**src/rtl/fifo_ctl_dpram.sv**
```systemverilog
// fifo_ctl_dpram: single-clock FIFO controller in front of a dual-port RAM
// that has a registered read output. Port 0 of the RAM writes and port 1
// reads. The RAM read path takes 2 cycles, so a 3-entry output buffer is
// kept full by issuing reads ahead of time. This lets the FIFO sustain one
// word per cycle.
//
// Handshakes: a word moves on a side only in a cycle where both valid and
// ready are high at the clock edge. Ready never depends on the valid of the
// same side. wr_rdy is a function of registered state only. rd_vld
// and rd_dat come straight from the output buffer registers.
module fifo_ctl_dpram #(
  parameter int ADDRBIT   = 6,
  parameter int DEPTH     = 48,
  parameter int WIDTH     = 80,
  parameter int AFULL_LVL = 40
) (
  input  logic               clk,
  input  logic               rst_,
  input  logic               wr_vld,
  input  logic [WIDTH-1:0]   wr_dat,
  output logic               wr_rdy,
  output logic               rd_vld,
  output logic [WIDTH-1:0]   rd_dat,
  input  logic               rd_rdy,
  output logic [ADDRBIT:0]   count,
  output logic               afull,
  output logic               ovf,
  input  logic               clr_ovf,
  output logic [ADDRBIT-1:0] ram_wa,
  output logic               ram_we,
  output logic [WIDTH-1:0]   ram_di,
  output logic [ADDRBIT-1:0] ram_ra,
  output logic               ram_re,
  input  logic [WIDTH-1:0]   ram_do
);

  localparam int CW = ADDRBIT + 1;
  localparam logic [ADDRBIT-1:0] LAST_ADDR = ADDRBIT'(DEPTH - 1);
  localparam logic [CW-1:0]      FULL_CNT  = CW'(DEPTH);
  localparam logic [CW-1:0]      AFULL_CNT = CW'(AFULL_LVL);

  // Words sitting in the RAM array that have not been read yet.
  logic [ADDRBIT-1:0] wptr;
  logic [ADDRBIT-1:0] rptr;
  logic [CW-1:0]      ram_cnt;
  logic [CW-1:0]      ram_cnt_nxt;

  // inflight[0]: read issued last cycle. inflight[1]: its data is on ram_do now.
  logic [1:0]         inflight;
  logic [1:0]         infl_cnt;

  // Output buffer. Entry 0 is the head, and entries shift down on a pop.
  logic [WIDTH-1:0]   obuf     [3];
  logic [WIDTH-1:0]   obuf_nxt [3];
  logic [1:0]         obuf_cnt;
  logic [1:0]         obuf_cnt_nxt;
  logic [1:0]         cap_slot;

  logic               wr_acc;
  logic               rd_iss;
  logic               pop;
  logic               cap;
  logic [2:0]         credit;
  logic [CW-1:0]      count_nxt;
  logic               afull_q;
  logic               ovf_q;

  assign infl_cnt = {1'b0, inflight[0]} + {1'b0, inflight[1]};

  assign wr_rdy = (ram_cnt != FULL_CNT);
  assign wr_acc = wr_vld & wr_rdy;
  assign rd_vld = (obuf_cnt != 2'd0);
  assign pop    = rd_vld & rd_rdy;
  assign cap    = inflight[1];

  // A read may issue only when the buffer still has room for every word
  // already committed to it, counting the word that leaves this cycle.
  assign credit = {1'b0, obuf_cnt} + {1'b0, infl_cnt} - {2'b00, pop};
  assign rd_iss = (ram_cnt != '0) && (credit < 3'd3);

  assign ram_we = wr_acc;
  assign ram_wa = wptr;
  assign ram_di = wr_dat;
  assign ram_re = rd_iss;
  assign ram_ra = rptr;

  assign ram_cnt_nxt  = ram_cnt + CW'(wr_acc) - CW'(rd_iss);
  assign obuf_cnt_nxt = obuf_cnt + {1'b0, cap} - {1'b0, pop};
  assign cap_slot     = obuf_cnt - {1'b0, pop};

  assign count     = ram_cnt + CW'(infl_cnt) + CW'(obuf_cnt);
  assign count_nxt = ram_cnt_nxt + CW'(inflight[0]) + CW'(rd_iss) + CW'(obuf_cnt_nxt);

  assign rd_dat = obuf[0];
  assign afull  = afull_q;
  assign ovf    = ovf_q;

  // Next contents of the output buffer: shift on pop, then land the returning word.
  always_comb begin
    obuf_nxt[0] = obuf[0];
    obuf_nxt[1] = obuf[1];
    obuf_nxt[2] = obuf[2];
    if (pop) begin
      obuf_nxt[0] = obuf[1];
      obuf_nxt[1] = obuf[2];
    end
    if (cap) begin
      case (cap_slot)
        2'd0:    obuf_nxt[0] = ram_do;
        2'd1:    obuf_nxt[1] = ram_do;
        default: obuf_nxt[2] = ram_do;
      endcase
    end
  end

  // Pointers, RAM occupancy, read-latency pipe and buffer fill level.
  always_ff @(posedge clk or negedge rst_) begin
    if (!rst_) begin
      wptr     <= '0;
      rptr     <= '0;
      ram_cnt  <= '0;
      inflight <= 2'b00;
      obuf_cnt <= 2'd0;
    end else begin
      if (wr_acc) wptr <= (wptr == LAST_ADDR) ? '0 : wptr + 1'b1;
      if (rd_iss) rptr <= (rptr == LAST_ADDR) ? '0 : rptr + 1'b1;
      ram_cnt  <= ram_cnt_nxt;
      inflight <= {inflight[0], rd_iss};
      obuf_cnt <= obuf_cnt_nxt;
    end
  end

  // Output buffer data registers.
  always_ff @(posedge clk or negedge rst_) begin
    if (!rst_) begin
      for (int i = 0; i < 3; i++) obuf[i] <= '0;
    end else begin
      for (int i = 0; i < 3; i++) obuf[i] <= obuf_nxt[i];
    end
  end

  // Almost-full follows the next occupancy. Overflow is sticky, and a new overflow beats a clear.
  always_ff @(posedge clk or negedge rst_) begin
    if (!rst_) begin
      afull_q <= 1'b0;
      ovf_q   <= 1'b0;
    end else begin
      afull_q <= (count_nxt >= AFULL_CNT);
      ovf_q   <= (wr_vld & ~wr_rdy) | (ovf_q & ~clr_ovf);
    end
  end

endmodule

```
**config.mk**
```make
export PLATFORM = asap7
export DESIGN_NAME = fifo_ctl_dpram
export DESIGN_NICKNAME = d
export VERILOG_FILES = /design/src/rtl/fifo_ctl_dpram.sv
export SDC_FILE = /design/constraint.sdc
export NUM_CORES = 1
export LEC_CHECK = 0
export ABC_AREA = 1
export BUFFER_PORTS_ARGS = -buffer_cell BUFx2_ASAP7_75t_R
export CAP_MARGIN = 10
export CORE_MARGIN = 1.5
export CORE_UTILIZATION = 57
export CORNER = TC
export DETAILED_ROUTE_END_ITERATION = 6
export PLACE_DENSITY = 0.84
export SETUP_SLACK_MARGIN = 15.0
export SYNTH_ARGS = -nofsm -noshare
export SYNTH_HDL_FRONTEND = slang
export SYNTH_SLANG_ARGS = --single-unit
```
**constraint.sdc**
```tcl
# times in ps, capacitances in fF
create_clock -name clk -period 770 [get_ports clk]
set_input_delay 154 -clock clk [delete_from_list [all_inputs] [get_ports clk]]
set_output_delay 154 -clock clk [all_outputs]
set_load 5 [all_outputs]
```
==> impl_metrics.ini <==
[cts]
postCtsSetupBuffers = 0
cts_root_buf = BUFx4
clockBufferDepth = 3
cts_tree = done
cts_resized = 0
cts_sinks = 265
clk_pin_slew_ps = 16
cts_inserted_buffers = 30
clock_latency_ps = 101
holdBufCountCts = 0
h-tree-depth = 1

[power_and_ir_drop]
clockPowerShare = 0.135
p_sw_frac = 0.4148
p_switching_uw = 980.9
ir_drop_uv = 4434
p_int_mw = 1.384
p_per_area_mw_per_mm2 = 10810
power.share.combinational = 0.524
p_seq_frac = 0.341
p_total_mw = 2.365
total_leakage_power_nw = 123.7

[worst_setup_path]
rr_endpoint = afull
crit_chain = NOR2x1 -> INVx1 -> FAx1 -> AND2x2 -> FAx1 -> NOR2x1 -> NAND2x1 -> XOR2x2 -> BUFx2
cp.depth = 9
crit_slowest_cell = DFFASRHQNx1
slowest_delay_ps = 79
critical-path-top-delay-family = simple AND/OR/NAND/NOR gates
r2r_setup_slack_ps = 248
crit_path_end = count[6]
crit_buf_inv = 2
cp-startpoint = inflight[1]
r2r_start = obuf_cnt[1]
crit_fanout = 5
rr_worst_depth = 17
path_class = reg -> out
start_kind = flip-flop
critPathArrivalTime_ps = 482
worst_ep_required_time_ps = 616
endpoint_kind = output port

[global_routing]
grt_remaining_overflow = 0
grt_pass1_vias = 12240
grt_usage = 0.1019
grt_max_degree = 162
grt_pass1_wl_um = 6334

[timing]
setup_tns_ps = 0
finalSetupViolations = 0
maxSlewHeadroom = -0.07386
slew_viol_final = 37
layout_min_cycle_time_ps = 635.8
tightest_slew_ps = 343.6
timing.final.crit_share = 0.8257
fin_worst_skew_ps = 7.477
fmax_mhz = 1573
hold_violations = 0
rsz0062_at_grt = false
fin_hold_ws_ps = 58.06

[logic_synthesis]
syn_area_um2 = 198.4
synthArstFlopShare = 1.000
synth_top_area_share = 0.5064
yosys_warnings = 1
syn_avg_cell_area_um2 = 0.1398
synth_largest_area_cell = DFFASRHQNx1
yosysSeqAreaShare = 0.5064
synth_area_leaders = DFFASRHQNx1 51%, AO221x1 12%, BUFx2 9.0%
synth_cells = 1419
yosysUniqueCellTypes = 30
ys_ff_latch = 265
synthFlopType = DFFASRHQNx1

[detailed_routing]
drtIter0Drc = 573
via_per_inst = 7.334
vias = 13410
postRouteAntennaNets = 0
routed_wl_um = 4053
wl_per_cell_um = 2.217
drc = 0
drtPass1Iterations = 5

[cells_and_area]
drive_above_1_share = 0.1761
fin_nets = 1838
area_growth_pct = 10.30
design_area_um2 = 218.8
insertedDiodeCount = 0
layout.cells.non_filler = 1828

[floorplanning]
dieArea_um2 = 468.9
start_util = 0.5800
die_h_um = 21.66
rows = 68
die_w_um = 21.66
io-pin-count = 350
core-area_um2 = 342.0

[placed_design]
dpl_cell_area_um2 = 211.1
place_hpwl_um = 2646
dp.cells = 1773
place_congestion = 0.5534
port_buffers = 189

[min_path]
hp-class = reg -> reg

[status]
violations = slew limit
status = complete, but fails checks

[job]
cap_viol_max_count = 0
-- metrics by stage --
step | setup slack (ps) | util
CTS | 130.4 | 0.6397
global route | 110.8 | 0.6397
finish | 134.2 | 0.6397
global placement | 189.4 | 0.6172
floorplan | 243.0 | -
detailed placement | 175.6 | 0.6172
-- area by class of cell --
class                           instances  area (um2)
Inverter                              289       12.73
Clock buffer                           55       7.698
Tie cell                              265       11.59
Multi-Input combinational cell        618       67.11
Timing Repair Buffer                  200       15.25
Fill cell                            1651       123.2
Tap cell                              136       3.966
Sequential cell                       265       100.5
-- worst min path at each step --
| stage | depth (start not counted) | startpoint | slack (ps) | end |
|---|---|---|---|---|
| global route | 2 | clr_ovf | 53 | ovf |
| floorplan | 1 | ovf | 56 | ovf |
| CTS | 2 | clr_ovf | 57 | ovf |
| global placement | 1 | ovf | 58 | ovf |
| detailed placement | 1 | ovf | 58 | ovf |
| finish | 1 | ovf | 58 | ovf |
-- power by group through the flow --
stage	combinational, mW	clock, mW	sequential, mW
after CTS	1.24	0.321	0.807
after global placement	1.22	0	0.811
after detailed placement	1.23	0	0.816
after floorplan	1.13	0	0.796
after global routing	1.30	0.336	0.817
final	1.24	0.319	0.807
-- state kept, by name (all words and copies together), names as in the netlist --
name and count:
ovf 1, afull 1, obuf 160, rd_dat 80
obuf_cnt 2, ram_cnt 7, ram_wa 6, inflight 2
ram_ra 6
-- routing by layer --
layer | vias up | wire length, um | GRT usage
M5 | 54 | 223 | 0.02827
M1 | 4740 | - | -
M2 | 7065 | 1235 | 0.2376
M7 | - | 0 | 0
M4 | 275 | 701 | 0.03633
M6 | 0 | 36 | 0.009397
M3 | 1272 | 1856 | 0.1957
-- cell usage after synthesis, types with 2 or more instances --
library cell / n
FAx1: 4
XOR2x2: 15
OAI21x1: 14
INVx2: 5
BUFx2: 244
AO21x2: 2
AND3x1: 168
AO21x1: 88
AND2x2: 8
AOI21x1: 12
AO221x1: 160
NOR2x1: 106
NOR2x2: 2
DFFASRHQNx1: 265
NAND2x1: 22
NAND2x2: 3
INVx1: 284
XNOR2x2: 5
-- worst reg2reg max path, delay by kind of cell (launching register included) --
kind            cells  stage delay (ps)
simple gates       10              191
fa+ha+maj           1               68
compound gates      4              109
flops               1               96
buf+inv             2               41
-- cells in the final DEF (no fill, tap or decap), types with 15 or more instances in the layout --
master	netlist	layout
TIEHIx1	1	265
NAND2x1	22	22
AO21x1	88	88
XOR2x2	15	15
BUFx2	244	205
BUFx8	0	35
AO221x1	160	160
AND3x1	168	168
NOR2x1	106	106
DFFASRHQNx1	265	265
INVx1	284	283
-- kinds of logic (layout without fill, tap and decap cells) --
| kind of cell | count (synthesis) | in the layout | share of synthesized area |
|---|---|---|---|
| buffers and inverters | 535 | 544 | 0.1551 |
| AND/OR/NAND/NOR | 312 | 312 | 0.1408 |
| AO/OA/AOI/OAI | 280 | 280 | 0.1754 |
| flip-flops | 265 | 265 | 0.5064 |
| XOR/XNOR | 22 | 22 | 0.01793 |
| adder cells (fa/ha/maj) | 4 | 4 | 0.004116 |
| other | 1 | 265 | 0.0002205 |
Note: power is estimated with default switching activity, not from simulation.
